## config.mk

```make
export PLATFORM = ihp-sg13g2
export DESIGN_NAME = forward_scoreboard
export DESIGN_NICKNAME = d
export VERILOG_FILES = /design/src/rtl/forward_scoreboard.sv
export SDC_FILE = /design/constraint.sdc
export NUM_CORES = 1
export LEC_CHECK = 0
export ABC_AREA = 1
export BUFFER_PORTS_ARGS = -buffer_cell sg13g2_buf_2
export CAP_MARGIN = 20
export CORE_MARGIN = 17
export CORE_UTILIZATION = 55
export CTS_CLUSTER_SIZE = 8
export DETAILED_ROUTE_END_ITERATION = 16
export GPL_TIMING_DRIVEN = 0
export PLACE_DENSITY_LB_ADDON = 0.1
export SYNTH_ARGS = -nofsm -noshare
export SYNTH_HDL_FRONTEND = slang
export SYNTH_SLANG_ARGS = --single-unit
```

## constraint.sdc

```tcl
create_clock -name clk -period 4.3 [get_ports clk]
set_input_delay 0.645 -clock clk [delete_from_list [all_inputs] [get_ports clk]]
set_output_delay 0.645 -clock clk [all_outputs]
set_load 0.005 [all_outputs]
```

## src/rtl/forward_scoreboard.sv

```systemverilog
// Forwarding and load-use hazard unit for the LEGv8 pipeline: tracks destinations of
// instructions that left EX and derives per-operand bypass selects plus a load-use stall.
module forward_scoreboard #(
    parameter int NSTAGES     = 2,
    parameter int NSRC        = 2,
    parameter int REGADDRSIZE = 5,
    parameter int XZR         = 31,
    parameter int LOADLAT     = 2,
    parameter int SELW        = $clog2(NSTAGES + 1)
) (
    input  logic                        clk,
    input  logic                        rst,
    input  logic                        advance,
    input  logic                        flush,
    input  logic                        ex_valid,
    input  logic                        ex_regwrite,
    input  logic                        ex_branch,
    input  logic                        ex_load,
    input  logic [REGADDRSIZE-1:0]      ex_rd,
    input  logic [NSRC*REGADDRSIZE-1:0] ex_src,
    input  logic [NSRC-1:0]             ex_srcuse,
    output logic [NSRC*SELW-1:0]        fwd_sel,
    output logic                        stall,
    output logic [15:0]                 stall_count
);

    typedef struct packed {
        logic                   valid;
        logic                   regwrite;
        logic                   branch;
        logic                   load;
        logic [REGADDRSIZE-1:0] rd;
    } tag_t;

    localparam logic [REGADDRSIZE-1:0] XZR_ADDR = REGADDRSIZE'(XZR);

    // Entry 1 is the instruction that left EX most recently.
    tag_t tags [1:NSTAGES];

    always_comb begin
        logic             hit;
        logic             early;
        logic [SELW-1:0]  hit_k;
        // NOTE: every combinational output and temporary gets a default before any
        // conditional assignment, otherwise synthesis infers latches.
        fwd_sel = '0;
        stall   = 1'b0;
        hit     = 1'b0;
        early   = 1'b0;
        hit_k   = '0;
        for (int i = 0; i < NSRC; i++) begin
            hit   = 1'b0;
            early = 1'b0;
            hit_k = '0;
            // Scan oldest to youngest so the youngest producer overrides older ones.
            for (int k = NSTAGES; k >= 1; k--) begin
                if (tags[k].valid && tags[k].regwrite && !tags[k].branch &&
                    tags[k].rd != XZR_ADDR &&
                    tags[k].rd == ex_src[i*REGADDRSIZE +: REGADDRSIZE]) begin
                    hit   = 1'b1;
                    hit_k = SELW'(k);
                    early = tags[k].load && (k < LOADLAT);
                end
            end
            if (ex_srcuse[i] && hit) begin
                if (early) begin
                    stall = 1'b1;
                end else begin
                    fwd_sel[i*SELW +: SELW] = hit_k;
                end
            end
        end
    end

    // NOTE: sequential state uses non-blocking assignments so every entry shifts
    // from its pre-edge value regardless of statement order.
    always_ff @(posedge clk or posedge rst) begin
        if (rst) begin
            for (int k = 1; k <= NSTAGES; k++) begin
                tags[k] <= '0;
            end
            stall_count <= 16'd0;
        end else if (advance) begin
            for (int k = 2; k <= NSTAGES; k++) begin
                tags[k] <= tags[k-1];
            end
            if (stall) begin
                // The stalled instruction stays in EX; MEM receives a bubble.
                tags[1] <= '0;
                if (stall_count != 16'hFFFF) begin
                    stall_count <= stall_count + 16'd1;
                end
            end else begin
                tags[1] <= '{valid:    ex_valid && !flush,
                             regwrite: ex_regwrite,
                             branch:   ex_branch,
                             load:     ex_load,
                             rd:       ex_rd};
            end
        end
    end

endmodule

```

# ---- Word-level counts from Yosys, hierarchy flattened
# Cells that the tools add are included.
dict set report word_totals {
  reg_bits 33
  output_inout_bits 21
  elab_cells 54
  input_bits 25
}
dict set report classes {
  n_eq_ne 7
  add_sub_neg 1
  mux 19
  reduce_logical 17
}
# op n
set ops {}
lappend ops {{$eq A5 B5 Y1} 4}
lappend ops {{$add A16 B1 Y16 const B} 1}
lappend ops {{$mux W2} 8}
lappend ops {{$ne A16 B16 Y1 const B} 1}
lappend ops {{$logic_and A1 B1 Y1} 13}
lappend ops {{$mux W1} 10}
lappend ops {{$ne A5 B5 Y1 const B} 2}
lappend ops {{$mux W9} 1}
lappend ops {{$logic_not A1 Y1} 3}
lappend ops {{$reduce_and A3 Y1} 1}

# ---- Depth between registers and ports, before layout
# Gate-level depths: netlist (run 1).
dict set report depth {
  word_depth 11
  mapped_depth 13
  depth_no_buf 12
}

# ---- Worst setup path before layout (run 1)
# No wires, ideal clock.
dict set report synth_path {
  path_type {input port to output port}
  start {in ex_src[3]}
  end {out stall}
  arrival_ns 1.342
  n_path_buf 1
  slack_ns 2.313
  stages 8
  cell_sequence {xor2_1 > nor3_1 > nand3_1 > nor2b_1 > nand2b_1 > nand2_1 > buf_1 > inv_1}
}
dict set report synth_between {
  elab_chain_len 8
}
# item line
set synth_rtl {}
lappend synth_rtl {{start, declared} 20} ;# input logic [NSRC*REGADDRSIZE-1:0] ex_src,
lappend synth_rtl {{$eq A5 B5 Y1} 59} ;# tags[k].rd == ex_src[i*REGADDRSIZE +: REGADDRSIZE]) begin
lappend synth_rtl {{$logic_and A1 B1 Y1} 58} ;# tags[k].rd != XZR_ADDR &&
lappend synth_rtl {{$mux W1 (2 in series)} 57} ;# if (tags[k].valid && tags[k].regwrite && !tags[k].branch &&
lappend synth_rtl {{$logic_and A1 B1 Y1} 65} ;# if (ex_srcuse[i] && hit) begin
lappend synth_rtl {{$mux W1 *} 65}
lappend synth_rtl {{$mux W1} 66} ;# if (early) begin
lappend synth_rtl {{$mux W1 *} 65}
lappend synth_rtl {{end, declared} 23} ;# output logic stall,
# Every way passes the cells marked *; elsewhere a longest branch is shown, timed or not.

# ---- Worst setup path in the final report (run 1)
# Ends and elaborated chain as after synthesis.

==> results of run 1 <==
==> layout make-up <==
class / instances / area, um2
Fill cell: 292 / 1834
Clock inverter: 7 / 38.10
Buffer: 9 / 96.16
Timing Repair Buffer: 56 / 486.3
Multi-Input combinational cell: 156 / 1530
Clock buffer: 9 / 130.6
Sequential cell: 33 / 1617
Inverter: 27 / 147.0
==> flip-flops by register name, indices dropped and copies added, names as in the netlist <==
name         flops
stall_count     16
tags            17
==> through the flow <==
step | total power, mW | setup slack (ps) | hold WS, ps | util [%] | instances
2_1_floorplan | 0.4718 | 2313 | 272.0 | - | 225
3_3_place_gp | 0.4888 | 1971 | 284.1 | 64.44 | 269
3_5_place_dp | 0.4920 | 1912 | 294.8 | 65.93 | 281
4_1_cts | 0.6530 | 1899 | 306.6 | 68.80 | 297
5_1_grt | 0.6755 | 1769 | 321.9 | 68.80 | 297
6_report | 0.6476 | 1898 | 305.9 | 68.80 | 297
==> routing by layer <==
metal,up-vias,share of wire (%),GRT usage (%)
Metal5,-,0,0
Metal4,0,1.6,0
Metal3,13,49,12.80
Metal2,710,50,18.56
Metal1,894,-,-
==> kinds of logic (layout without fill, tap and decap cells) <==
family	Yosys count	after routing
buffers and inverters	36	108
flip-flops	33	33
XOR/XNOR	27	27
AO/OA/AOI/OAI	26	26
AND/OR/NAND/NOR	103	103
==> tightest hold or removal path, delay by kind of cell (launching register included) <==
kind	cells	cell delay [ps]
flip-flops	1	190
AND/OR/NAND/NOR	2	80
==> power breakdown <==
group / internal [mW] / switching (mW)
registers: 0.429 / 0.00970
clock network: 0.0815 / 0.0781
logic: 0.0231 / 0.0257
==> synth_stat cells (2+ instances only) <==
master,count,area share (%)
xor2_1,16,6.9
buf_1,6,1.3
nand2_1,35,7.5
nand2b_1,2,0.54
a21oi_1,9,2.4
inv_1,27,4.3
nand2_2,3,0.96
xnor2_1,11,4.7
nor3_2,3,1.4
nor4_1,3,0.96
buf_4,2,0.86
nor2b_1,7,1.9
nand4_1,5,1.6
o21ai_1,17,4.6
nor2_1,10,2.1
nand3_1,29,7.8
dfrbpq_1,33,48
nor3_1,3,0.80
==> worst paths after layout <==
check,from,to
worst max-delay path,ex_src[3],stall
worst min-delay path,stall_count[3]$_DFFE_PP0P_,stall_count[3]$_DFFE_PP0P_
worst max register to register,stall_count[0]$_DFFE_PP0P_,stall_count[9]$_DFFE_PP0P_
worst min register to register,stall_count[3]$_DFFE_PP0P_,stall_count[3]$_DFFE_PP0P_
max in group asynchronous,rst,tags[11]$_DFFE_PP0P_
min in group asynchronous,rst,stall_count[8]$_DFFE_PP0P_
==> cell usage in the layout, fill, tap and decap left out <==
cell type  count
nand2b_1       2
inv_1         34
nor3_2         3
buf_1         18
dfrbpq_1      33
nand2_1       35
nor2_1        10
buf_8          1
nand3_1       29
nand4_1        5
xor2_1        16
nor3_1         3
nor2b_1        7
o21ai_1       17
nand2_2        3
a21oi_1        9
and2_1         1
buf_4         11
nor2b_2        1
nand3b_1       1
buf_2         44
nor4_1         3
xnor2_1       11
==> key figures, run 1 <==
Run status
  – Status: completed

Critical path
  – Reg2Reg Depth: 13
  – Levels on crit path: 11
  – Critical path arrival: 1760 ps
  – Critical path type: in2out
  – Worst reg2reg setup slack: 2080 ps
  – Critical path launch point type: input port
  – CP max stage cell: nor3_1
  – CP max FO: 8
  – Endpoint type of the worst setup path: output pin
  – Req. time, crit path: 3650 ps
  – Worst-path cell chain: buf_2 > xor2_1 > nor3_1 > nand3_1 > nor2b_1 > nand2b_1 > nand2_1 > buf_1 > buf_1 > inv_1 > buf_2
  – Max incr delay on CP: 150 ps
  – CP delay by family, top: simple AND/OR/NAND/NOR gates
  – WP buf/inv: 5

GRT
  – First-pass GRT wire length: 10.64 mm
  – Grt total ovfl: 0
  – Total track usage: 7.676%
  – Pin count of the biggest net entering global routing: 9
  – Vias in the first global route: 1759
  – Initial antenna violation count: 0

Route
  – Drc violations: 0
  – Iteration-0 DRC Markers: 60
  – Wire length on Metal3: 3.090 mm
  – Vias per inst: 5.444
  – WL/cell: 21.43 um
  – Routed length on Metal4: 100 um
  – Post-route antenna net violation count: 0
  – Routed WL: 6.366 mm
  – Vias: 1617
  – DR pass1 iterations: 4
  – DRT Metal2 WL: 3.175 mm

CTS
  – CTS sink cnt: 33
  – CTS resizes: 0
  – H-tree levels: 3
  – CTS max path bufs: 2
  – Root Buffer: buf_4
  – Worst-path clk slew: 40 ps
  – CTS Buf Count: 9
  – Post-CTS Setup Repair Bufs: 0
  – Worst-Skew Late Latency: 220 ps
  – CTS tree: built
  – Hold bufs inserted after CTS: 0

Logic synthesis
  – Post-Syn Area per Cell: 15.06 um2
  – Post-synthesis compound-gate area fraction: 6.959%
  – Register area share after synthesis: 47.70%
  – Mux cell area share after synthesis: 0%
  – Post-synthesis cell count: 225
  – Synthesized-area fraction occupied by and/or/nand/nor cells: 26.61%
  – Largest family of logic cells by synthesized area: simple AND/OR/NAND/NOR gates
  – Yosys warnings: 1
  – Xor and xnor area share after synthesis: 11.56%
  – Synth Cell Area: 3389 um2
  – Synth Register Bits: 33
  – Distinct cell type count after synthesis: 22
  – Ys flop type: dfrbpq_1
  – Synthesized Nets: 250

STA
  – Relative slew margins: 86.48%
  – Final hold vios: 0
  – Clock Skew: 4.125 ps
  – Total negative setup slack: 0 ps
  – Slew at the pin closest to its max-slew limit: 339.0 ps
  – Period utilization: 55.85%
  – Tmin final: 2402 ps
  – Fmax: 0.4164 GHz
  – RSZ-0062 raised after global routing: no
  – Final Slew Violations: 0
  – Max-fanout violation count: 0
  – Setup-failing EPs final: 0

Layout
  – # diodes: 0
  – Share of layout cells above drive strength 1: 21.21%
  – Design Area, Final: 4044 um2
  – NumNets Final: 317
  – Layout area overhead: 19.33%

Place
  – Placer Congestion: 0.5576
  – Buffers on Ports: 44
  – Placed inst area: 3876 um2
  – HPWL Detailed: 5.060 mm

Die
  – Die X: 112.5 um
  – Die ar.: 12660 um2
  – Top Ports: 46
  – Core area: 5879 um2
  – Initial Util: 57.65%
  – Die height: 112.5 um
  – Tap Cells: 0
  – Core Rows: 20

Min path
  – HP Class: reg2reg
  – Worst Hold Depth: 2

Power and ir drop
  – Leakage power: 135.5 nW
  – PwrDens: 160.1 nW/um2
  – Peak VDD IR: 1.717 mV

Run
  – Max-cap violation count: 0
Note: power is estimated with default switching activity, not from simulation.
==> run 2: changes to the inputs <==
--- a/config.mk
+++ b/config.mk
@@ -5,11 +5,11 @@
 export SDC_FILE = /design/constraint.sdc
 export NUM_CORES = 1
 export LEC_CHECK = 0
-export ABC_AREA = 1
+export ABC_AREA = 0
 export BUFFER_PORTS_ARGS = -buffer_cell sg13g2_buf_2
 export CAP_MARGIN = 20
 export CORE_MARGIN = 17
-export CORE_UTILIZATION = 55
+export CORE_UTILIZATION = 54
 export CTS_CLUSTER_SIZE = 8
 export DETAILED_ROUTE_END_ITERATION = 16
 export GPL_TIMING_DRIVEN = 0
==> constraint.sdc (replaced) <==
create_clock -name clk -period 2.3 [get_ports clk]
set_input_delay 0.345 -clock clk [delete_from_list [all_inputs] [get_ports clk]]
set_output_delay 0.345 -clock clk [all_outputs]
set_load 0.005 [all_outputs]
==> key figures, run 2 <==
Power and ir drop
  – Switching power: 218.3 uW
  – PwrDens: 318.0 nW/um2
  – Peak VDD IR: 3.130 mV
  – Switching share of power: 17.76%
  – Leakage power: 123.5 nW
  – Seq pwr share: 67.6%
  – Clock power frac: 24.3%
  – Int Power: 1.011 mW
  – Combinational group share of total power: 8.1%

STA
  – Tmin final: 1593 ps
  – Relative slew margins: 90.10%
  – Total negative setup slack: 0 ps
  – RSZ-0062 raised after global routing: no
  – Fmax: 0.6278 GHz
  – Max-fanout violation count: 0
  – Setup-failing EPs final: 0
  – Final Slew Violations: 0
  – Final hold vios: 0
  – Slew at the pin closest to its max-slew limit: 248.3 ps
  – Clock Skew: 7.675 ps
  – Period utilization: 69.25%

Critical path
  – Req. time, crit path: 2410 ps
  – Critical path launch point type: flop
  – Critical path arrival: 1700 ps
  – CP max FO: 8
  – Critical path type: reg2reg
  – Endpoint type of the worst setup path: flop

CTS
  – Hold bufs inserted after CTS: 0
  – Root Buffer: buf_4
  – Worst-Skew Late Latency: 220 ps
  – CTS sink cnt: 33
  – CTS Buf Count: 9
  – CTS max path bufs: 2
  – Post-CTS Setup Repair Bufs: 0
  – CTS tree: built
  – H-tree levels: 3
  – CTS resizes: 0
  – Worst-path clk slew: 50 ps

GRT
  – Vias in the first global route: 1540
  – Metal3 GRT Util: 11.75%
  – Layer with the highest usage: Metal2
  – Metal2 usage: 18.02%
  – Initial antenna violation count: 0
  – First-pass GRT wire length: 9.957 mm
  – Metal4 GRT Util: 0%
  – Total track usage: 7.253%
  – Grt total ovfl: 0
  – Pin count of the biggest net entering global routing: 9

Logic synthesis
  – Register area share after synthesis: 50.28%
  – Post-synthesis cell count: 177
  – Post-Syn Area per Cell: 18.16 um2
  – Synth Register Bits: 33
  – Yosys warnings: 1
  – Ys flop type: dfrbpq_1
  – Post-synth top cells: dfrbpq_1 (33), xor2_1 (22), nand3_1 (17)
  – Synth Cell Area: 3215 um2
  – Count leader, synth: dfrbpq_1
  – Top cells by area, synth: dfrbpq_1 (50%), xor2_1 (9.9%), mux2_1 (5.1%), nand3_1 (4.8%), xnor2_1 (4.5%)
  – Area leader, netlist: dfrbpq_1
  – Post-synth top area share: 50.28%
  – Synthesized Nets: 202
  – Distinct cell type count after synthesis: 26

Route
  – Routed WL: 6.142 mm
  – Post-route antenna net violation count: 0
  – Iteration-0 DRC Markers: 78
  – DR pass1 iterations: 4
  – WL/cell: 24.77 um
  – Vias: 1463
  – Drc violations: 0
  – Vias per inst: 5.899

Die
  – Top Ports: 46
  – Initial Util: 58.29%
  – Die X: 111.2 um
  – Tap Cells: 0
  – Die height: 111.2 um
  – Core area: 5516 um2
  – Die ar.: 12360 um2
  – Core Rows: 19

Run status
  – Status: completed

Place
  – Buffers on Ports: 45
  – HPWL Detailed: 4.881 mm
  – Placer Congestion: 0.4870
  – Placed cells: 232

Layout
  – Layout fillers: 271
  – Non-Filler Instances: 248
  – Number of flip-flops in the largest register: 17
  – Share of layout cells above drive strength 1: 24.60%
  – Register area: 1617 um2
  – NumNets Final: 268
  – Largest regs: tags: 17 flops, stall_count: 16 flops
  – Most common cell after layout, fill and taps aside: buf_2
  – Layout area overhead: 20.20%
  – # diodes: 0
  – Most frequent cells in the layout: buf_2 (46), dfrbpq_1 (33), xor2_1 (22), inv_1 (21), nand3_1 (17)
  – Largest Register: tags
  – Area of the multi-input gates: 1491 um2

Run
  – Max-cap violation count: 0

Min path
  – HP Class: reg2reg
run 2: cell count changes after synthesis, moves of 4 or more:
cell     change
nand2_1     -24
inv_1       -13
nand3_1     -12
mux2_1       +9
a21oi_1      -8
o21ai_1      -7
and4_1       +6
nor2_1       -6
nor2b_1      -6
xor2_1       +6
and2_1       +5
nand4_1      +4
run 2: kinds of logic (layout without fill, tap and decap cells):
logic type,count (synthesis),count (layout),share of synthesized area (%)
and+or+nand+nor,70,70,21.84
DFF,33,33,50.28
xor gates and xnor gates,32,32,14.45
buffers and inverters,18,89,3.330
AOI/OAI and AO/OA,14,14,4.402
muxes,10,10,5.700
run 2: metrics by stage:
stage / setup WS (ps) / total power [mW] / hold slack (ps) / instance area, um2 / utilization [%]
floorplan: 901.7 / 0.8971 / 271.6 / 3215 / -
global placement: 644.5 / 0.9293 / 279.0 / 3623 / 65.69
detailed placement: 537.3 / 0.9377 / 283.2 / 3696 / 67.01
CTS: 688.0 / 1.232 / 291.2 / 3865 / 70.07
global route: 571.5 / 1.274 / 279.2 / 3865 / 70.07
finish: 707.2 / 1.229 / 290.4 / 3865 / 70.07
run 2: final timing paths:
kind	startpoint	end	slack (ps)	cells after the start
hold / removal	stall_count[12]$_DFFE_PP0P_	stall_count[12]$_DFFE_PP0P_	290	1
max in group asynchronous	rst	stall_count[12]$_DFFE_PP0P_	1250	5
setup / recovery	tags[11]$_DFFE_PP0P_	stall_count[14]$_DFFE_PP0P_	710	7
hold reg to reg	stall_count[12]$_DFFE_PP0P_	stall_count[12]$_DFFE_PP0P_	290	1
setup reg to reg	tags[11]$_DFFE_PP0P_	stall_count[14]$_DFFE_PP0P_	710	7
min in group asynchronous	rst	tags[17]$_DFFE_PP0P_	470	3
run 2: area by class of cell:
type	count	area share, %
multi-input cells	126	38.59
plain buffers	4	0.7981
repair buffers	55	12.44
inverters	14	1.972
clock buffers	9	3.380
clock inverters	7	0.9859
flip-flops and latches	33	41.83
run 2: power by group through the flow:
stage / clock [mW] / combinational, mW / sequential, mW
2_1_floorplan: 0 / 0.0658 / 0.831
6_report: 0.299 / 0.100 / 0.830
4_1_cts: 0.302 / 0.0993 / 0.830
5_1_grt: 0.332 / 0.110 / 0.832
3_3_place_gp: 0 / 0.0917 / 0.838
3_5_place_dp: 0 / 0.0989 / 0.839
run 2: worst max-delay path, stage by stage (launching register included):
cell and delay (ps):
dfrbpq_1 240, xor2_1 140, nor3_2 150, nand4_1 260
a21oi_2 160, buf_1 180, and4_1 200, mux2_1 160
run 2: routing by layer:
layer	vias to the layer above	wire length (um)
Metal4	0	34
Metal1	778	-
Metal5	-	0
Metal2	671	3299
Metal3	14	2808
==> run 3: changes to the inputs <==
--- a/config.mk
+++ b/config.mk
@@ -5,11 +5,11 @@
 export SDC_FILE = /design/constraint.sdc
 export NUM_CORES = 1
 export LEC_CHECK = 0
-export ABC_AREA = 0
+export ABC_AREA = 1
 export BUFFER_PORTS_ARGS = -buffer_cell sg13g2_buf_2
 export CAP_MARGIN = 20
 export CORE_MARGIN = 17
-export CORE_UTILIZATION = 54
+export CORE_UTILIZATION = 49
 export CTS_CLUSTER_SIZE = 8
 export DETAILED_ROUTE_END_ITERATION = 16
 export GPL_TIMING_DRIVEN = 0
==> constraint.sdc (replaced) <==
create_clock -name clk -period 1.4 [get_ports clk]
set_input_delay 0.21 -clock clk [delete_from_list [all_inputs] [get_ports clk]]
set_output_delay 0.21 -clock clk [all_outputs]
set_load 0.005 [all_outputs]
==> key figures, run 3 (same netlist as run 1, synthesis figures left out) <==
Place
  – Buffers on Ports: 44
  – Pre-CTS setup slack: -765.2 ps
  – HPWL Detailed: 5.071 mm
  – Placer Congestion: 0.5311

STA
  – Clock Skew: 5.052 ps
  – Tmin final: 1551 ps
  – Relative slew margins: 90.42%
  – Fmax: 0.6449 GHz
  – Slew at the pin closest to its max-slew limit: 240.3 ps
  – Hold WS: 156.6 ps
  – Final hold vios: 0
  – Max-fanout violation count: 0
  – Period utilization: 110.8%
  – Final Slew Violations: 0
  – Setup-failing EPs final: 17
  – Final setup margin: -150.7 ps
  – RSZ-0062 raised after global routing: yes

Route
  – DRT Metal2 WL: 3.941 mm
  – Post-route antenna net violation count: 0
  – DR pass1 iterations: 4
  – Routed length on Metal4: 87 um
  – Wire length on Metal3: 3.343 mm
  – Drc violations: 0
  – Routed WL: 7.372 mm
  – WL/cell: 21.68 um
  – Vias per inst: 5.185
  – Iteration-0 DRC Markers: 86
  – Vias: 1763

CTS
  – Worst-path clk slew: 40 ps
  – CTS max path bufs: 2
  – Hold bufs inserted after CTS: 0
  – Root Buffer: buf_4
  – CTS Buf Count: 9
  – Worst-Skew Late Latency: 220 ps
  – CTS tree: built
  – H-tree levels: 3
  – CTS sink cnt: 33

Power and ir drop
  – Switching share of power: 17.64%
  – Switching power: 354.5 uW
  – Seq pwr share: 67.5%
  – Combinational group share of total power: 8.4%
  – PwrDens: 430.6 nW/um2
  – Int Power: 1.656 mW
  – Leakage power: 145.3 nW
  – Clock power frac: 24.1%
  – Peak VDD IR: 5.571 mV

Critical path
  – Req. time, crit path: 1500 ps
  – Worst R2R End: stall_count[11]$_DFFE_PP0P_
  – CP max stage cell: dfrbpq_2
  – Critical R2R Launch: stall_count[1]$_DFFE_PP0P_
  – Critical path launch point type: flop
  – Max incr delay on CP: 200 ps
  – Top cell by count, worst path: nand2_2
  – Critical path type: reg2reg
  – Worst-path cell chain: nand2_2 > nor3_2 > nand4_1 > buf_4 > nor3_2 > nand4_1 > nor3_2 > nand3_1 > buf_4 > nand2_2 > buf_8 > buf_16 > nand2_2 > nand2_2
  – Worst reg2reg setup slack: -150 ps
  – Critical path arrival: 1650 ps
  – CP max FO: 8
  – Endpoint type of the worst setup path: flop
  – Reg2Reg Depth: 14

GRT
  – Initial antenna violation count: 0
  – Grt total ovfl: 0
  – Total track usage: 7.352%
  – Vias in the first global route: 1904
  – First-pass GRT wire length: 11.43 mm
  – Pin count of the biggest net entering global routing: 9

Layout
  – NumNets Final: 360
  – Register area: 1637 um2
  – Largest regs: tags: 17 flops, stall_count: 16 flops
  – Area of the multi-input gates: 1637 um2
  – Most common cell after layout, fill and taps aside: buf_1
  – Most frequent cells in the layout: buf_1 (50), buf_2 (48), nand3_1 (29), inv_1 (26), dfrbpq_1 (22)
  – Layout area overhead: 37.74%
  – Share of layout cells above drive strength 1: 34.12%
  – Number of flip-flops in the largest register: 17
  – # diodes: 0
  – Layout fillers: 336
  – Largest Register: tags

Die
  – Core area: 6554 um2
  – Tap Cells: 0
  – Die ar.: 13730 um2
  – Core Rows: 21
  – Initial Util: 51.72%
  – Die height: 117.2 um
  – Top Ports: 46
  – Die X: 117.2 um

Run status
  – Status: complete, but fails checks
  – Failing checks: negative setup slack

Min path
  – Hold path startpoint: ex_branch
  – HP Class: in2reg
  – Min-Delay Endpoint: tags[15]$_DFFE_PP0P_
  – Worst Hold Depth: 3

Run
  – Max-cap violation count: 0
==> run 3: cell count changes in the layout (fill, tap and decap cells not counted), sizes merged, moves of 7 or more <==
cell / delta
nor2b: +7
inv: +13
buf: +49
o21ai: +7
nand3: +12
mux2: -10
nand2: +27
==> run 3: critical path, delay by kind of cell (launching register included) <==
family,cells,cell delay [ps]
simple gates,10,880
flops,1,200
buf+inv,4,360
==> run 3: worst max path at each step <==
stage	startpoint	endpoint	slack (ps)	cells past startpoint
finish	stall_count[1]$_DFFE_PP0P_	stall_count[11]$_DFFE_PP0P_	-150	14
global placement	stall_count[1]$_DFFE_PP0P_	stall_count[3]$_DFFE_PP0P_	-530	12
floorplan	stall_count[0]$_DFFE_PP0P_	stall_count[9]$_DFFE_PP0P_	-250	12
CTS	stall_count[0]$_DFFE_PP0P_	stall_count[9]$_DFFE_PP0P_	-230	14
global route	stall_count[1]$_DFFE_PP0P_	stall_count[11]$_DFFE_PP0P_	-280	14
detailed placement	stall_count[0]$_DFFE_PP0P_	stall_count[3]$_DFFE_PP0P_	-770	13
==> run 3: power by group through the flow <==
stage                     logic [mW]  registers [mW]  clock network, mW
after floorplan               0.0948            1.35                  0
after global routing           0.184            1.36              0.537
final                          0.169            1.36              0.485
after global placement         0.139            1.36                  0
after detailed placement       0.149            1.36                  0
after CTS                      0.154            1.35              0.491
==> run 3: cell type report <==
| cell class | count | share of cell area (%) |
|---|---|---|
| Clock inverter | 7 | 0.8162 |
| Buffer | 9 | 2.410 |
| Multi-Input combinational cell | 156 | 35.06 |
| Inverter | 27 | 3.770 |
| Sequential cell | 33 | 35.06 |
| Clock buffer | 9 | 2.798 |
| Timing Repair Buffer | 99 | 20.09 |
==> run 3: metrics by stage <==
stage / power [mW] / instance area, um2 / util (%) / setup TNS (ps) / cells
3_5_place_dp: 1.512 / 3888 / 59.33 / -10160 / 282
5_1_grt: 2.082 / 4668 / 71.23 / -4396 / 340
4_1_cts: 1.994 / 4382 / 66.86 / -3376 / 327
2_1_floorplan: 1.450 / 3395 / - / -3194 / 225
3_3_place_gp: 1.501 / 3794 / 57.89 / -7689 / 269
6_report: 2.010 / 4668 / 71.23 / -2082 / 340
==> run 3: routing by layer <==
layer | GRT usage [%] | share of wire (%) | up-vias
Metal5 | 0 | 0 | -
Metal4 | 0 | 1.2 | 0
Metal3 | 12.85 | 45 | 25
Metal2 | 17.04 | 53 | 751
Metal1 | - | - | 987
==> run 3: what timing repair did <==
| item | in CTS | in global routing |
|---|---|---|
| gates resized for setup | 22 | 39 |
| pin swaps | 9 | 14 |
| setup buffers | 34 | 19 |
| endpoints found under the setup margin | 24 | 27 |
